This run uses the IHP SG13G2 PDK with a modified .lib file. The gates' delay, capacitance and power values were changed, so the results differ from those of the original IHP SG13G2. The other PDK files (.lef, .gds, wire RC) are unchanged.

[config.mk]
export PLATFORM = ihp-sg13g2
export DESIGN_NAME = tagged_dispatch_fifos
export DESIGN_NICKNAME = d
export VERILOG_FILES = /design/src/rtl/tagged_dispatch_fifos.sv
export SDC_FILE = /design/constraint.sdc
export NUM_CORES = 1
export LEC_CHECK = 0
export ABC_AREA = 0
export BUFFER_PORTS_ARGS = -buffer_cell sg13g2_buf_2
export CAP_MARGIN = 10
export CORE_MARGIN = 20
export CORE_UTILIZATION = 40
export CTS_CLUSTER_DIAMETER = 30
export CTS_CLUSTER_SIZE = 5
export DETAILED_ROUTE_END_ITERATION = 12
export HOLD_SLACK_MARGIN = 0.05
export LIB_FILES = /design/modified/sg13g2_stdcell_typ_1p20V_25C.lib
export RECOVER_POWER = 25
export SLEW_MARGIN = 20
export SYNTH_ARGS = -nofsm -noshare
export SYNTH_HDL_FRONTEND = slang
export SYNTH_SLANG_ARGS = --single-unit
export TNS_END_PERCENT = 20
[constraint.sdc]
create_clock -name clk -period 2.29 [get_ports clk]
set_input_delay 0.1145 -clock clk [delete_from_list [all_inputs] [get_ports clk]]
set_output_delay 0.1145 -clock clk [all_outputs]
set_load 0.005 [all_outputs]
[src/rtl/tagged_dispatch_fifos.sv]
`default_nettype none
// +----------------------------------------------------------------------------+
// | Module   : tagged_dispatch_fifos                                           |
// | Purpose  : Decodes a destination tag, registers the beat in a one-entry    |
// |            routing stage and writes it into one of NUM_FIFOS FWFT FIFOs.   |
// | Revision : 1.0  initial release                                            |
// +----------------------------------------------------------------------------+
module tagged_dispatch_fifos #(
  parameter int NUM_FIFOS = 4,
  parameter int WIDTH     = 8,
  parameter int DEPTH     = 8,
  parameter int TAGWIDTH  = $clog2(NUM_FIFOS)
) (
  input  logic                       clk,
  input  logic                       rst,
  input  logic                       push,
  input  logic [TAGWIDTH-1:0]        push_tag,
  input  logic [WIDTH-1:0]           data_in,
  output logic                       in_ready,
  input  logic [NUM_FIFOS-1:0]       pop,
  output logic [NUM_FIFOS*WIDTH-1:0] flat_data_out,
  output logic [NUM_FIFOS-1:0]       empty,
  output logic [NUM_FIFOS-1:0]       full,
  output logic                       tag_err
);

  localparam int                c_PTR_W    = $clog2(DEPTH);
  localparam int                c_CNT_W    = c_PTR_W + 1;
  localparam logic [TAGWIDTH:0] c_NUM_TAGS = (TAGWIDTH + 1)'(NUM_FIFOS);

  logic                 r_stage_vld;
  logic [TAGWIDTH-1:0]  r_stage_tag;
  logic [WIDTH-1:0]     r_stage_data;
  logic                 r_tag_err;

  logic [NUM_FIFOS-1:0] w_sel;
  logic [NUM_FIFOS-1:0] w_wr;
  logic                 w_drain;
  logic                 w_accept;
  logic                 w_bad_tag;

  for (genvar i = 0; i < NUM_FIFOS; i++) begin : g_sel
    assign w_sel[i] = (r_stage_tag == TAGWIDTH'(i));
  end

  // An out-of-range tag selects no FIFO, so it is never blocked and drains at once.
  assign w_drain   = r_stage_vld & ~|(w_sel & full & ~pop);
  assign in_ready  = ~r_stage_vld | w_drain;
  assign w_accept  = push & in_ready;
  assign w_bad_tag = ({1'b0, push_tag} >= c_NUM_TAGS);
  assign w_wr      = w_sel & {NUM_FIFOS{w_drain}};
  assign tag_err   = r_tag_err;

  always_ff @(posedge clk) begin
    if (rst) begin
      r_stage_vld  <= 1'b0;
      r_stage_tag  <= '0;
      r_stage_data <= '0;
      r_tag_err    <= 1'b0;
    end else begin
      if (w_accept) begin
        r_stage_vld  <= 1'b1;
        r_stage_tag  <= push_tag;
        r_stage_data <= data_in;
      end else if (w_drain) begin
        r_stage_vld  <= 1'b0;
      end
      if (w_accept && w_bad_tag) begin
        r_tag_err <= 1'b1;
      end
    end
  end

  for (genvar i = 0; i < NUM_FIFOS; i++) begin : g_fifo
    logic [WIDTH-1:0]   r_mem [DEPTH];
    logic [c_PTR_W-1:0] r_rd_ptr;
    logic [c_PTR_W-1:0] r_wr_ptr;
    logic [c_CNT_W-1:0] r_count;
    logic               w_empty;
    logic               w_rd;

    assign w_empty = (r_count == '0);
    // A pop on an empty FIFO is dropped even when a write lands the same cycle.
    assign w_rd    = pop[i] & ~w_empty;

    always_ff @(posedge clk) begin
      if (w_wr[i]) begin
        r_mem[r_wr_ptr] <= r_stage_data;
      end
    end

    always_ff @(posedge clk) begin
      if (rst) begin
        r_rd_ptr <= '0;
        r_wr_ptr <= '0;
        r_count  <= '0;
      end else begin
        if (w_wr[i]) begin
          r_wr_ptr <= r_wr_ptr + c_PTR_W'(1);
        end
        if (w_rd) begin
          r_rd_ptr <= r_rd_ptr + c_PTR_W'(1);
        end
        case ({w_wr[i], w_rd})
          2'b10:   r_count <= r_count + c_CNT_W'(1);
          2'b01:   r_count <= r_count - c_CNT_W'(1);
          default: r_count <= r_count;
        endcase
      end
    end

    assign empty[i] = w_empty;
    assign full[i]  = (r_count == c_CNT_W'(DEPTH));
    assign flat_data_out[i*WIDTH +: WIDTH] = w_empty ? '0 : r_mem[r_rd_ptr];
  end

endmodule
`default_nettype wire

[ihp-sg13g2_excerpts/config.mk]
# Some lines of ihp-sg13g2/config.mk
# The design's config.mk overrides what is set with ?=.
export DONT_USE_CELLS += \
sg13g2_lgcp_1 \
sg13g2_sighold \
sg13g2_slgcp_1 \
sg13g2_dfrbp_2
export IO_PLACER_V ?= Metal2
export IO_PLACER_H ?= Metal3
export CORE_MARGIN ?= 17.5
export PLACE_DENSITY ?= 0.65
export MIN_ROUTING_LAYER    ?= Metal2
export MAX_ROUTING_LAYER    ?= Metal5
[ihp-sg13g2_excerpts/tech.lef]
# Some lines of ihp-sg13g2/lef/sg13g2_tech.lef
LAYER Metal2
  TYPE ROUTING ;
  DIRECTION VERTICAL ;
  PITCH 0.48 ;
  WIDTH 0.20 ;
END Metal2
LAYER Metal3
  TYPE ROUTING ;
  DIRECTION HORIZONTAL ;
  PITCH 0.42 ;
  WIDTH 0.20 ;
END Metal3
LAYER Metal4
  TYPE ROUTING ;
  DIRECTION VERTICAL ;
  PITCH 0.48 ;
  WIDTH 0.20 ;
END Metal4
LAYER Metal5
  TYPE ROUTING ;
  DIRECTION HORIZONTAL ;
  PITCH 0.42 ;
  WIDTH 0.20 ;
END Metal5
# Some lines of ihp-sg13g2/lef/sg13g2_stdcell.lef
SITE CoreSite
  CLASS CORE ;
  SIZE 0.48 BY 3.78 ;
END CoreSite
[ihp-sg13g2_excerpts/setRC.tcl]
# Some lines of ihp-sg13g2/setRC.tcl
# Resistance in kohm and capacitance in pF, per um of wire. Final timing uses extracted values instead.
set_layer_rc -layer Metal2 -resistance 2.53519E-03 -capacitance 1.69121E-04
set_layer_rc -layer Metal3 -resistance 1.54329E-03 -capacitance 1.82832E-04
set_layer_rc -layer Metal4 -resistance 6.31424E-04 -capacitance 1.66454E-04
set_layer_rc -layer Metal5 -resistance 6.84051E-04 -capacitance 8.57431E-05
set_wire_rc -signal -resistance 2.07259E-03 -capacitance 1.73072E-04
set_wire_rc -clock -resistance 2.48603E-03 -capacitance 1.44812E-04
[ihp-sg13g2_excerpts/modified/cells.lib]
/* modified .lib: these are not the original PDK's values */
/* Excerpt of the modified library that the flow read. Cells: for some kinds of gate, the type with
   the most instances after synthesis. Some cells of the worst setup path after layout are included.
   Some of that path's arcs have their delay table, with only the index points near the path's slews
   and loads. Further tables are examples, with their first few index points only. Other cells,
   attributes and tables are omitted. */
/* /design/modified/sg13g2_stdcell_typ_1p20V_25C.lib (modified) */
library (sg13g2_stdcell_typ_1p20V_25C) {
  delay_model : table_lookup;
  capacitive_load_unit (1,pf);
  leakage_power_unit : "1pW";
  time_unit : "1ns";
  voltage_unit : "1V";
  nom_voltage : 1.2;
  power_lut_template (POWER_7x7ds1) {
    variable_1 : input_transition_time;
    variable_2 : total_output_net_capacitance;
  }
  lu_table_template (TIMING_DELAY_7x7ds1) {
    variable_1 : input_net_transition;
    variable_2 : total_output_net_capacitance;
  }
  power_lut_template (passive_POWER_7x1ds1) {
    variable_1 : input_transition_time;
  }
  cell (sg13g2_a21oi_1) {
    area : 9.072;
    cell_leakage_power : 67.5414;
    pin (Y) {
      direction : "output";
      function : "!((A1*A2)+B1)";
      timing () {
        related_pin : "A1";
        timing_sense : negative_unate;
        timing_type : combinational;
        cell_rise (TIMING_DELAY_7x7ds1) {
          index_1 ("0.0186, 0.0966, 0.174");
          index_2 ("0.001, 0.0234, 0.039");
          values ( \
            "0.0802164, 0.305582, 0.459539", \
            "0.124228, 0.361087, 0.515768", \
            "0.14832, 0.407753, 0.564403" \
          );
        }
      }
      internal_power () {
        related_pin : "B1";
        rise_power (POWER_7x7ds1) {
          index_1 ("0.0186, 0.0966, 0.174");
          index_2 ("0.001, 0.0234, 0.039");
          values ( \
            "0.00187406, 0.00224798, 0.00221348", \
            "0.00182439, 0.00204001, 0.00208015", \
            "0.00195308, 0.00197604, 0.00202576" \
          );
        }
      }
    }
    pin (A1) {
      direction : "input";
      capacitance : 0.00298378;
      rise_capacitance : 0.00295606;
      fall_capacitance : 0.0030115;
    }
    pin (A2) {
      direction : "input";
      capacitance : 0.003019;
      rise_capacitance : 0.00306486;
      fall_capacitance : 0.00297313;
    }
    pin (B1) {
      direction : "input";
      capacitance : 0.00284951;
      rise_capacitance : 0.00291931;
      fall_capacitance : 0.00277971;
    }
  }
  cell (sg13g2_and2_1) {
    area : 9.072;
    cell_leakage_power : 118.345;
    pin (X) {
      direction : "output";
      function : "(A*B)";
      timing () {
        related_pin : "A";
        timing_sense : positive_unate;
        timing_type : combinational;
        cell_rise (TIMING_DELAY_7x7ds1) {
          index_1 ("0.0186, 0.0966");
          index_2 ("0.001, 0.0234");
          values ( \
            "0.0822089, 0.167502", \
            "0.122124, 0.208624" \
          );
        }
      }
    }
    pin (A) {
      direction : "input";
      capacitance : 0.00333075;
      rise_capacitance : 0.00333312;
      fall_capacitance : 0.00332837;
    }
    pin (B) {
      direction : "input";
      capacitance : 0.00332232;
      rise_capacitance : 0.00339224;
      fall_capacitance : 0.00325239;
    }
  }
  cell (sg13g2_buf_1) {
    area : 7.2576;
    cell_leakage_power : 81.6346;
    pin (X) {
      direction : "output";
      function : "A";
    }
    pin (A) {
      direction : "input";
      capacitance : 0.00199178;
      rise_capacitance : 0.0020176;
      fall_capacitance : 0.00196596;
    }
  }
  cell (sg13g2_buf_8) {
    area : 23.5872;
    pin (X) {
      direction : "output";
      function : "A";
      timing () {
        related_pin : "A";
        timing_sense : positive_unate;
        timing_type : combinational;
        cell_rise (TIMING_DELAY_7x7ds1) {
          index_1 ("0.0966, 0.174, 0.3294");
          index_2 ("0.001, 0.1872");
          values ( \
            "0.139581, 0.249866", \
            "0.176231, 0.289441", \
            "0.229228, 0.349088" \
          );
        }
      }
    }
    pin (A) {
      direction : "input";
      capacitance : 0.00753789;
      rise_capacitance : 0.00766379;
      fall_capacitance : 0.00741199;
    }
  }
  cell (sg13g2_dfrbpq_1) {
    area : 48.9888;
    cell_leakage_power : 250.153;
    pin (Q) {
      direction : "output";
      function : "IQ";
    }
    pin (CLK) {
      direction : "input";
      capacitance : 0.00285277;
      rise_capacitance : 0.00305843;
      fall_capacitance : 0.00261283;
      internal_power () {
        rise_power (passive_POWER_7x1ds1) {
          index_1 ("0.0186, 0.0966, 0.174");
          values ( \
            "0.00961072, 0.00927463, 0.0092976" \
          );
        }
      }
    }
    pin (D) {
      direction : "input";
      capacitance : 0.00146221;
      rise_capacitance : 0.00145182;
      fall_capacitance : 0.00147261;
    }
    pin (RESET_B) {
      direction : "input";
      capacitance : 0.00523926;
      rise_capacitance : 0.00524949;
      fall_capacitance : 0.00523073;
    }
    ff (IQ,IQN) {
      clear : "RESET_B'";
      clocked_on : "CLK";
      next_state : "D";
    }
  }
  cell (sg13g2_dfrbpq_2) {
    area : 50.8032;
    pin (Q) {
      direction : "output";
      function : "IQ";
      timing () {
        related_pin : "CLK";
        timing_sense : non_unate;
        timing_type : rising_edge;
        cell_rise (TIMING_DELAY_7x7ds1) {
          index_1 ("0.0186, 0.0966");
          index_2 ("0.001, 0.0468");
          values ( \
            "0.326584, 0.466528", \
            "0.399805, 0.539731" \
          );
        }
      }
    }
    pin (CLK) {
      direction : "input";
      capacitance : 0.00286243;
      rise_capacitance : 0.00306844;
      fall_capacitance : 0.00262208;
    }
    pin (D) {
      direction : "input";
      capacitance : 0.00146598;
      rise_capacitance : 0.00145573;
      fall_capacitance : 0.00147624;
    }
    pin (RESET_B) {
      direction : "input";
      capacitance : 0.00528464;
      rise_capacitance : 0.00529531;
      fall_capacitance : 0.00527575;
    }
    ff (IQ,IQN) {
      clear : "RESET_B'";
      clocked_on : "CLK";
      next_state : "D";
    }
  }
  cell (sg13g2_inv_1) {
    area : 5.4432;
    cell_leakage_power : 39.692;
    pin (Y) {
      direction : "output";
      function : "!(A)";
      timing () {
        related_pin : "A";
        timing_sense : negative_unate;
        timing_type : combinational;
        cell_rise (TIMING_DELAY_7x7ds1) {
          index_1 ("0.0186, 0.0966, 0.174");
          index_2 ("0.001, 0.0234");
          values ( \
            "0.0394842, 0.163002", \
            "0.0764801, 0.244568", \
            "0.0949619, 0.309178" \
          );
        }
      }
    }
    pin (A) {
      direction : "input";
      capacitance : 0.00289612;
      rise_capacitance : 0.00294839;
      fall_capacitance : 0.00284387;
    }
  }
  cell (sg13g2_mux2_1) {
    area : 18.144;
    cell_leakage_power : 229.095;
    pin (X) {
      direction : "output";
      function : "(!S*A0)+(S*A1)";
      timing () {
        related_pin : "A0";
        timing_sense : positive_unate;
        timing_type : combinational;
        cell_rise (TIMING_DELAY_7x7ds1) {
          index_1 ("0.0186, 0.0966");
          index_2 ("0.001, 0.0234");
          values ( \
            "0.0855388, 0.162", \
            "0.12399, 0.200812" \
          );
        }
      }
      internal_power () {
        related_pin : "S";
        rise_power (POWER_7x7ds1) {
          index_1 ("0.0186, 0.0966, 0.174");
          index_2 ("0.001, 0.0234");
          values ( \
            "0.00771525, 0.00803876", \
            "0.00763762, 0.00794472", \
            "0.0076111, 0.00785802" \
          );
        }
      }
    }
    pin (A0) {
      direction : "input";
      capacitance : 0.00266933;
      rise_capacitance : 0.00271009;
      fall_capacitance : 0.00262856;
    }
    pin (A1) {
      direction : "input";
      capacitance : 0.00276923;
      rise_capacitance : 0.00280982;
      fall_capacitance : 0.00272863;
    }
    pin (S) {
      direction : "input";
      capacitance : 0.0048483;
      rise_capacitance : 0.00489273;
      fall_capacitance : 0.00480387;
    }
  }
  cell (sg13g2_nand2_1) {
    area : 7.2576;
    cell_leakage_power : 37.373;
    pin (Y) {
      direction : "output";
      function : "!(A*B)";
    }
    pin (A) {
      direction : "input";
      capacitance : 0.0031168;
      rise_capacitance : 0.00316185;
      fall_capacitance : 0.00307176;
    }
    pin (B) {
      direction : "input";
      capacitance : 0.00321637;
      rise_capacitance : 0.00334371;
      fall_capacitance : 0.00308902;
    }
  }
  cell (sg13g2_nand2_2) {
    area : 10.8864;
    pin (Y) {
      direction : "output";
      function : "!(A*B)";
      timing () {
        related_pin : "B";
        timing_sense : negative_unate;
        timing_type : combinational;
        cell_fall (TIMING_DELAY_7x7ds1) {
          index_1 ("0.0186, 0.0966, 0.174");
          index_2 ("0.001, 0.0468");
          values ( \
            "0.0573531, 0.227746", \
            "0.0980779, 0.290962", \
            "0.120942, 0.344912" \
          );
        }
      }
    }
    pin (A) {
      direction : "input";
      capacitance : 0.00603895;
      rise_capacitance : 0.00613896;
      fall_capacitance : 0.00593895;
    }
    pin (B) {
      direction : "input";
      capacitance : 0.00617018;
      rise_capacitance : 0.00642849;
      fall_capacitance : 0.00591187;
    }
  }
  cell (sg13g2_nand4_1) {
    area : 10.8864;
    pin (Y) {
      direction : "output";
      function : "!(A*B*C*D)";
      timing () {
        related_pin : "C";
        timing_sense : negative_unate;
        timing_type : combinational;
        cell_rise (TIMING_DELAY_7x7ds1) {
          index_1 ("0.0186, 0.0966");
          index_2 ("0.001, 0.0234");
          values ( \
            "0.0571424, 0.167364", \
            "0.11062, 0.242122" \
          );
        }
        cell_fall (TIMING_DELAY_7x7ds1) {
          index_1 ("0.0186, 0.0966");
          index_2 ("0.001, 0.0234, 0.039");
          values ( \
            "0.135414, 0.439665, 0.649152", \
            "0.179276, 0.490944, 0.701144" \
          );
        }
      }
    }
    pin (A) {
      direction : "input";
      capacitance : 0.00310071;
      rise_capacitance : 0.00313467;
      fall_capacitance : 0.00306675;
    }
    pin (B) {
      direction : "input";
      capacitance : 0.00325117;
      rise_capacitance : 0.00335554;
      fall_capacitance : 0.00314679;
    }
    pin (C) {
      direction : "input";
      capacitance : 0.0032714;
      rise_capacitance : 0.00338949;
      fall_capacitance : 0.0031533;
    }
    pin (D) {
      direction : "input";
      capacitance : 0.00323929;
      rise_capacitance : 0.00337097;
      fall_capacitance : 0.00310761;
    }
  }
  cell (sg13g2_nor2_1) {
    area : 7.2576;
    cell_leakage_power : 50.5833;
    pin (Y) {
      direction : "output";
      function : "!(A+B)";
      timing () {
        related_pin : "A";
        timing_sense : negative_unate;
        timing_type : combinational;
        cell_rise (TIMING_DELAY_7x7ds1) {
          index_1 ("0.0186, 0.0966");
          index_2 ("0.001, 0.0234, 0.039");
          values ( \
            "0.0486596, 0.200584, 0.304727", \
            "0.0761083, 0.236686, 0.34118" \
          );
        }
      }
    }
    pin (A) {
      direction : "input";
      capacitance : 0.00316231;
      rise_capacitance : 0.00313267;
      fall_capacitance : 0.00319195;
    }
    pin (B) {
      direction : "input";
      capacitance : 0.00303582;
      rise_capacitance : 0.00311248;
      fall_capacitance : 0.00295915;
    }
  }
  cell (sg13g2_o21ai_1) {
    area : 9.072;
    cell_leakage_power : 88.648;
    pin (Y) {
      direction : "output";
      function : "!((A1+A2)*B1)";
      timing () {
        related_pin : "A1";
        timing_sense : negative_unate;
        timing_type : combinational;
        cell_rise (TIMING_DELAY_7x7ds1) {
          index_1 ("0.0186, 0.0966, 0.174");
          index_2 ("0.001, 0.0234, 0.039");
          values ( \
            "0.124994, 0.418182, 0.61894", \
            "0.178301, 0.47878, 0.680067", \
            "0.212963, 0.530641, 0.732664" \
          );
        }
      }
    }
    pin (A1) {
      direction : "input";
      capacitance : 0.00323669;
      rise_capacitance : 0.00332561;
      fall_capacitance : 0.00314776;
    }
    pin (A2) {
      direction : "input";
      capacitance : 0.00320698;
      rise_capacitance : 0.00338644;
      fall_capacitance : 0.00302751;
    }
    pin (B1) {
      direction : "input";
      capacitance : 0.00308124;
      rise_capacitance : 0.00316764;
      fall_capacitance : 0.00299485;
    }
  }
  cell (sg13g2_or2_1) {
    area : 9.072;
    cell_leakage_power : 63.1923;
    pin (X) {
      direction : "output";
      function : "(A+B)";
      timing () {
        related_pin : "A";
        timing_sense : positive_unate;
        timing_type : combinational;
        cell_rise (TIMING_DELAY_7x7ds1) {
          index_1 ("0.0186, 0.0966");
          index_2 ("0.001, 0.0234, 0.039");
          values ( \
            "0.0631307, 0.137022, 0.185667", \
            "0.104754, 0.179231, 0.227936" \
          );
        }
      }
    }
    pin (A) {
      direction : "input";
      capacitance : 0.00288844;
      rise_capacitance : 0.00287738;
      fall_capacitance : 0.00289948;
    }
    pin (B) {
      direction : "input";
      capacitance : 0.00268763;
      rise_capacitance : 0.00274828;
      fall_capacitance : 0.00262697;
    }
  }
  cell (sg13g2_tiehi) {
    area : 7.2576;
    cell_leakage_power : 30.775;
    pin (L_HI) {
      direction : "output";
      function : "1";
    }
  }
  cell (sg13g2_xnor2_1) {
    area : 14.5152;
    cell_leakage_power : 91.5405;
    pin (Y) {
      direction : "output";
      function : "!(A^B)";
      timing () {
        related_pin : "A";
        timing_sense : non_unate;
        timing_type : combinational;
        cell_rise (TIMING_DELAY_7x7ds1) {
          index_1 ("0.0186, 0.0966");
          index_2 ("0.001, 0.0234");
          values ( \
            "0.0984569, 0.337411", \
            "0.148307, 0.395635" \
          );
        }
      }
    }
    pin (A) {
      direction : "input";
      capacitance : 0.00736454;
      rise_capacitance : 0.00740802;
      fall_capacitance : 0.00732107;
    }
    pin (B) {
      direction : "input";
      capacitance : 0.00666569;
      rise_capacitance : 0.00669359;
      fall_capacitance : 0.00663778;
    }
  }
}
Results with the modified .lib:
Word level (Yosys, flattened, before mapping)
Memories as Yosys holds them, arrays and structs flattened. A register that Yosys moved wholly into a read port is not among the register bits. Cells that the tools add are included. W data, S select, Z words.

Add/sub/neg operators: 16. Equal/unequal tests: 15. Shift operators: 0. Order comparisons: 0. Bitwise operators: 16. Multiplexer cells: 26. Div/mod/pow operators: 0. $mul: 0. Reduce and logical (&&, ||, !) cells: 12.

Operator list (number): $mux W8 (4); $pmux W4 S2 (4); $add A3 B1 Y3 const B (8); $mux W3 (8); $add A4 B1 Y4 const B (4); $eq A4 B4 Y1 const B (4); $logic_not A4 Y1 (4); $sub A4 B1 Y4 const B (4); $and A4 B4 Y4 (3); $eq A2 B2 Y1 const B (6); $eq A2 B1 Y1 const B (5); $mux W1 (10); $reduce_bool A2 Y1 (5); $and A1 B1 Y1 (6); $not A1 Y1 (5); $not A4 Y4 (1); $reduce_or A4 Y1 (1); $logic_not A2 Y1 (1); $logic_not A1 Y1 (1); $or A1 B1 Y1 (1).

Bits in latches: 0. Memories: 4. Register bits after elaboration: 51. ROM bits: 0. Bits in writable memories: 256.

Memories: g_fifo[0].r_mem (words 8, width 8, rd ports 1, clocked after memory_dff 1, wr ports 1, line 75) `logic [WIDTH-1:0] r_mem [DEPTH];`; g_fifo[1].r_mem (words 8, width 8, rd ports 1, clocked after memory_dff 1, wr ports 1, line 75); g_fifo[2].r_mem (words 8, width 8, rd ports 1, clocked after memory_dff 1, wr ports 1, line 75); g_fifo[3].r_mem (words 8, width 8, rd ports 1, clocked after memory_dff 1, wr ports 1, line 75).

Longest topological paths before layout
Depth in word-level cells: 9. Mapped depth: 9. Mapped depth without buffers: 5.

Least setup slack after synthesis
No wires, ideal clock.

Path type: reg-to-reg. Start: register g_fifo[0].r_count[0]. End: memory g_fifo[3].r_mem[3][0]. Period minus slack after synthesis: 1991 ps. Arrival: 1749 ps. Setup slack: 299 ps. Buffers on the path: 3. Stages on the path, launching flop included: 9. Cells stage by stage: dfrbpq_1 > buf_8 > nor3_1 > nand4_1 > and2_1 > buf_8 > nand4_1 > buf_8 > mux2_1.

Cells in the longest elaborated chain, start to end: 9.

Ends and longest elaborated chain: from (decl) (line 78) `logic [c_CNT_W-1:0] r_count;`; from (signal assigned) (line 105) `2'b10: r_count <= r_count + c_CNT_W'(1);`; from (signal assigned) (line 106) `2'b01: r_count <= r_count - c_CNT_W'(1);`; from (signal assigned) (line 107) `default: r_count <= r_count;`; $eq A4 B4 Y1 (line 113) `assign full[i] = (r_count == c_CNT_W'(DEPTH));`; $and A4 B4 Y4 (2 in series) (line 47) `assign w_drain = r_stage_vld & ~|(w_sel & full & ~pop);`; $reduce_or A4 Y1 (line 47); $logic_not A1 Y1 (line 47); $and A1 B1 Y1 (line 47); $and A4 B4 Y4 (line 51) `assign w_wr = w_sel & {NUM_FIFOS{w_drain}};`; $mux W1 (line 87) `if (w_wr[i]) begin`; $mux W1 (implied by the code) (line 88) `r_mem[r_wr_ptr] <= r_stage_data;`; to (decl) (line 75).

No other way between the ends.

Worst setup path after layout
Start: register r_stage_tag[1]. End: output port in_ready.

Cells in the longest elaborated chain, start to end: 7. Elaborated cells on any way between the ends: 10.

Ends and longest elaborated chain: from (decl) (line 32) `logic [TAGWIDTH-1:0] r_stage_tag;`; from (signal assigned) (line 63) `r_stage_tag <= push_tag;`; $eq A2 B1 Y1 (tied with other cells) (line 43) `assign w_sel[i] = (r_stage_tag == TAGWIDTH'(i));`; $and A4 B4 Y4 (*) (2 in series) (line 47); $reduce_or A4 Y1 (*) (line 47); $logic_not A1 Y1 (*) (line 47); $and A1 B1 Y1 (*) (line 47); $or A1 B1 Y1 (*) (line 48) `assign in_ready = ~r_stage_vld | w_drain;`; to (decl) (line 19) `output logic in_ready,`.

Mark *: on every way between the ends. The rest lies on a longest branch, timed or not.

Cells and area after synthesis, for the excerpt's cell types
Cells by type: dfrbpq_1 (number 319, area 15627.4 um^2); mux2_1 (number 257, area 4663.0 um^2); buf_1 (number 81, area 587.9 um^2); a21oi_1 (number 67, area 607.8 um^2); nor2_1 (number 56, area 406.4 um^2); nand2_1 (number 44, area 319.3 um^2); and2_1 (number 26, area 235.9 um^2); buf_8 (number 19, area 448.2 um^2); xnor2_1 (number 18, area 261.3 um^2); inv_1 (number 18, area 98.0 um^2); o21ai_1 (number 11, area 99.8 um^2); nand4_1 (number 10, area 108.9 um^2); or2_1 (number 5, area 45.4 um^2); nand2_2 (number 2, area 21.8 um^2); tiehi (number 1, area 7.3 um^2); other types (20) (number 269, area 4664.6 um^2); total (number 1203, area 28202.8 um^2).

Cell delays on the worst setup path of the routed design
With extracted wires. A load is pins plus wire; the timer also models wire resistance, so a delay can differ from the table's value at that load.

Path type: reg-to-output. Launch clock arrival: 0.6323 ns.

Arcs: dfrbpq_2 (arc CLK -> Q, edge in and out rise -> rise, input wire delay 0.0000 ns, slew at the input 0.0328 ns, load capacitance 0.0248 pF, arc delay 0.4125 ns, output arrival 1.0447 ns); buf_8 (arc A -> X, edge in and out rise -> rise, input wire delay 0.0002 ns, slew at the input 0.1206 ns, load capacitance 0.0180 pF, arc delay 0.1611 ns, output arrival 1.2060 ns); and2_1 (arc A -> X, edge in and out rise -> rise, input wire delay 0.0002 ns, slew at the input 0.0404 ns, load capacitance 0.0064 pF, arc delay 0.1139 ns, output arrival 1.3201 ns); nand4_1 (arc C -> Y, edge in and out rise -> fall, input wire delay 0.0000 ns, slew at the input 0.0485 ns, load capacitance 0.0055 pF, arc delay 0.2144 ns, output arrival 1.5346 ns); buf_2 (arc A -> X, edge in and out fall -> fall, input wire delay 0.0000 ns, slew at the input 0.2142 ns, load capacitance 0.0078 pF, arc delay 0.2082 ns, output arrival 1.7428 ns); nand4_1 (arc C -> Y, edge in and out fall -> rise, input wire delay 0.0000 ns, slew at the input 0.0488 ns, load capacitance 0.0048 pF, arc delay 0.0980 ns, output arrival 1.8408 ns); buf_2 (arc A -> X, edge in and out rise -> rise, input wire delay 0.0000 ns, slew at the input 0.1488 ns, load capacitance 0.0157 pF, arc delay 0.1981 ns, output arrival 2.0390 ns); nand2_2 (arc B -> Y, edge in and out rise -> fall, input wire delay 0.0004 ns, slew at the input 0.0694 ns, load capacitance 0.0094 pF, arc delay 0.1179 ns, output arrival 2.1572 ns); buf_1 (arc A -> X, edge in and out fall -> fall, input wire delay 0.0001 ns, slew at the input 0.0761 ns, load capacitance 0.0045 pF, arc delay 0.1275 ns, output arrival 2.2848 ns); buf_2 (arc A -> X, edge in and out fall -> fall, input wire delay 0.0000 ns, slew at the input 0.0379 ns, load capacitance 0.0108 pF, arc delay 0.1240 ns, output arrival 2.4089 ns).

Arrival: 2.4091 ns. Required time: 2.1755 ns. Setup slack: -0.2336 ns.

Results with the modified .lib:
==> summary.md <==
| Metric | Value |
|---|---|
| Outcome | complete, but fails checks |
| Failing checks | max-fanout violations, negative setup slack |
| Leak Pwr | 1278 nW |
| Fill cells | 3367 |
| Crit path max fanout | 5 |
| Min cycle time layout | 2.524 ns |
| P&R area growth vs syn | 38.59% |
| Clk pwr share | 0.545 |
| Most frequent cells in the layout | tiehi (319), dfrbpq_1 (304), mux2_1 (257) |
| CP required | 2.18 ns |
| CTS Buf Count | 117 |
| Share of cells above drive strength 1 | 0.2183 |
| Metal2 WL | 28780 um |
| Ant diodes | 0 |
| DP Wirelength | 35650 um |
| Cells after synthesis | 1203 |
| Clk Latency, worst-skew pair | 0.64 ns |
| Initial detailed-routing violation count | 380 |
| H-tree levels | 4 |
| Yosys cell types | 35 |
| Via count | 10110 |
| CTS sink cnt | 319 |
| Sequential share of power | 0.373 |
| Routed Metal4 length | 674 um |
| Core area | 0.06911 mm^2 |
| Nets | 1784 |
| Final WS setup | -0.2336 ns |
| Final setup fails | 30 |
| Final Hold Viols | 0 |
| Pwr per Cell Area | 482.2 mW/mm^2 |
| Sw Share | 0.1927 |
| Rows | 69 |
| Largest net degree at the start of global routing | 17 |
| Routing usage on Metal4 | 0 |
| Pre-CTS setup slack | -0.3975 ns |
| F_max | 396.3 MHz |
| Vias in the first global route | 11100 |
| Max_cap viols | 0 |
| Pint | 15.21 mW |
| GR Util Metal2 | 0.1810 |
| Synth Cell Area | 0.02820 mm^2 |
| Die height | 305.5 um |
| Clock slew at reported path FFs | 0.03 ns |
| Global Route Metal3 Usage | 0.1108 |
| Detail Route Metal3 WL | 21590 um |
| WP data arrival | 2.41 ns |
| Die X-Extent | 305.5 um |
| Fin Hold WS | 0.1278 ns |
| GR peak layer | Metal2 |
| Detail Route Antenna Nets | 0 |
| Clock skew | 0.01050 ns |
| CTS tree | built |
| Clk Tree Root Cell | buf_8 |
| GRT Util Overall | 0.07115 |
| Global-route wire length before repair | 77540 um |
| Area of the multi-input gates | 0.01121 mm^2 |
| Sw Pwr | 3.632 mW |
| Total die area | 0.09335 mm^2 |
| HP Class | in2reg |
| Startpoint types | flip-flop |
| Max-slew violations | 0 |
| GR Overflow Total | 0 |
| Worst slew pin tran | 0.5526 ns |
| Commonest non-fill, non-tap cell in the layout | tiehi |
| CP Capture Type | output pin |
| Unrepaired setup endpoints after global routing | true |
| Ports | 59 |
| Final Cycle Share | 1.102 |
| Pre-antenna DRT Iters | 7 |
| DRC Markers | 0 |
| Routed WL | 51070 um |
| Pwr Total | 18.85 mW |
| Drt wl/cell | 27.59 um |
| Port buffer count | 57 |
| Initial antenna violation count | 0 |
| Seq/Total Area, Yosys | 0.5541 |
| Routability-driven placement congestion ratio | 0.4956 |
| Tap Cells | 0 |
| Seq. cell area | 0.01565 mm^2 |
| Seq cells post-synth | 319 |
| Initial core utilization | 0.4081 |
| Main synth FF type | dfrbpq_1 |
| Syn_area_per_cell | 23.44 um^2 |
| Combinational fraction of design power | 0.082 |
| Max-fanout violation count | 1 |
| YS warnings | 1 |
| Post-DR vias/cell | 5.460 |
| Max transition margin | 0.7796 |
| VDD IR-drop max | 15.65 mV |
| Maximum root-to-sink buffer count | 3 |
| Crit Path Category | reg2out |
## registers in the layout (all words and copies together), names as in the netlist, named ones only
register	flops
r_stage_data	8
g_fifo.r_wr_ptr	12
g_fifo.r_mem	256
g_fifo.r_rd_ptr	12
r_stage_tag	2
r_stage_vld	1
g_fifo.r_count	16
## synth_stat cells, types with 2 or more instances
library cell | count | share of area
and3_1 | 5 | 0.0023
a21oi_1 | 67 | 0.022
nand4_1 | 10 | 0.0039
nor2_2 | 12 | 0.0046
nor4_1 | 12 | 0.0046
or2_1 | 5 | 0.0016
nand2_2 | 2 | 0.00077
nor3_1 | 17 | 0.0055
and2_1 | 26 | 0.0084
xor2_1 | 15 | 0.0077
nand2b_1 | 42 | 0.014
nor2_1 | 56 | 0.014
dfrbpq_1 | 319 | 0.55
inv_1 | 18 | 0.0035
o21ai_1 | 11 | 0.0035
mux2_1 | 257 | 0.17
buf_1 | 81 | 0.021
or3_1 | 3 | 0.0014
buf_8 | 19 | 0.016
buf_2 | 35 | 0.011
nand2_1 | 44 | 0.011
xnor2_1 | 18 | 0.0093
nor2b_1 | 16 | 0.0051
nand3b_1 | 5 | 0.0023
mux4_1 | 64 | 0.086
buf_4 | 7 | 0.0036
mux2_2 | 10 | 0.0071
a22oi_1 | 6 | 0.0023
or4_1 | 3 | 0.0015
nand3_1 | 13 | 0.0042
## power by group through the flow
stage | combinational, mW | clock (mW) | sequential (mW)
2_1_floorplan | 0.923 | 0 | 6.98
6_report | 1.55 | 10.3 | 7.02
5_1_grt | 1.70 | 10.6 | 7.04
4_1_cts | 1.42 | 10.3 | 7.01
3_3_place_gp | 1.23 | 0 | 7.07
3_5_place_dp | 1.25 | 0 | 7.07
## per-layer routing
metal	share of wire	vias up
Metal5	0.00041	-
Metal4	0.013	3
Metal3	0.42	127
Metal2	0.56	4528
Metal1	-	5448
## metrics by stage
stage,utilization,std cells,area [um^2],TNS (ns)
after floorplan,-,1521,30510,0
after global placement,0.4536,1601,31350,-8.358
after detailed placement,0.4536,1601,31350,-11.42
after CTS,0.5575,1834,38530,-3.684
after global routing,0.5656,1851,39090,-14.98
final,0.5656,1851,39090,-0.9867
## what timing repair did
action | 4_1_cts | 5_1_grt
setup buffers | 16 | 18
hold buffers | 14 | 0
endpoints found under the setup margin | 181 | 247
gates resized for setup | 48 | 88
hold endpoints to repair | 25 | 0
cloned | 0 | 0
pin swaps | 4 | 11
## worst paths after layout
| kind | start | endpoint | slack [ns] | depth (start not counted) |
|---|---|---|---|---|
| worst min register to register | g_fifo[1].r_mem[6][5] | g_fifo[1].r_mem[6][5] | 0.54 | 1 |
| worst max-delay path | r_stage_tag[1] | in_ready | -0.23 | 9 |
| worst min-delay path | pop[1] | g_fifo[1].r_rd_ptr[1] | 0.13 | 4 |
| worst max register to register | r_stage_tag[1] | g_fifo[1].r_mem[6][2] | -0.04 | 11 |
## worst max-delay path, cell delays in order (launching register included)
cell      delay, ns
dfrbpq_2       0.41
buf_8          0.16
and2_1         0.11
nand4_1        0.21
buf_2          0.21
nand4_1        0.10
buf_2          0.20
nand2_2        0.12
buf_1          0.13
buf_2          0.12
## final cells by class
class                      instances  share of cell area
timing repair buffer             269             0.08267
clock inverter                    59            0.009794
clock buffer                     144              0.1582
inverter                          18            0.002507
tie                              320             0.05942
multi-input combinational        722              0.2869
sequential                       319              0.4005
## kinds of logic after synthesis
| family | after synthesis | synth area share |
|---|---|---|
| simple gates | 273 | 0.08659 |
| xor+xnor | 33 | 0.01698 |
| mux | 331 | 0.2589 |
| buf+inv | 160 | 0.05507 |
| flops | 319 | 0.5541 |
| compound gates | 85 | 0.02785 |
| other cells | 2 | 0.0005147 |
Power figures use the tool's default switching activity.
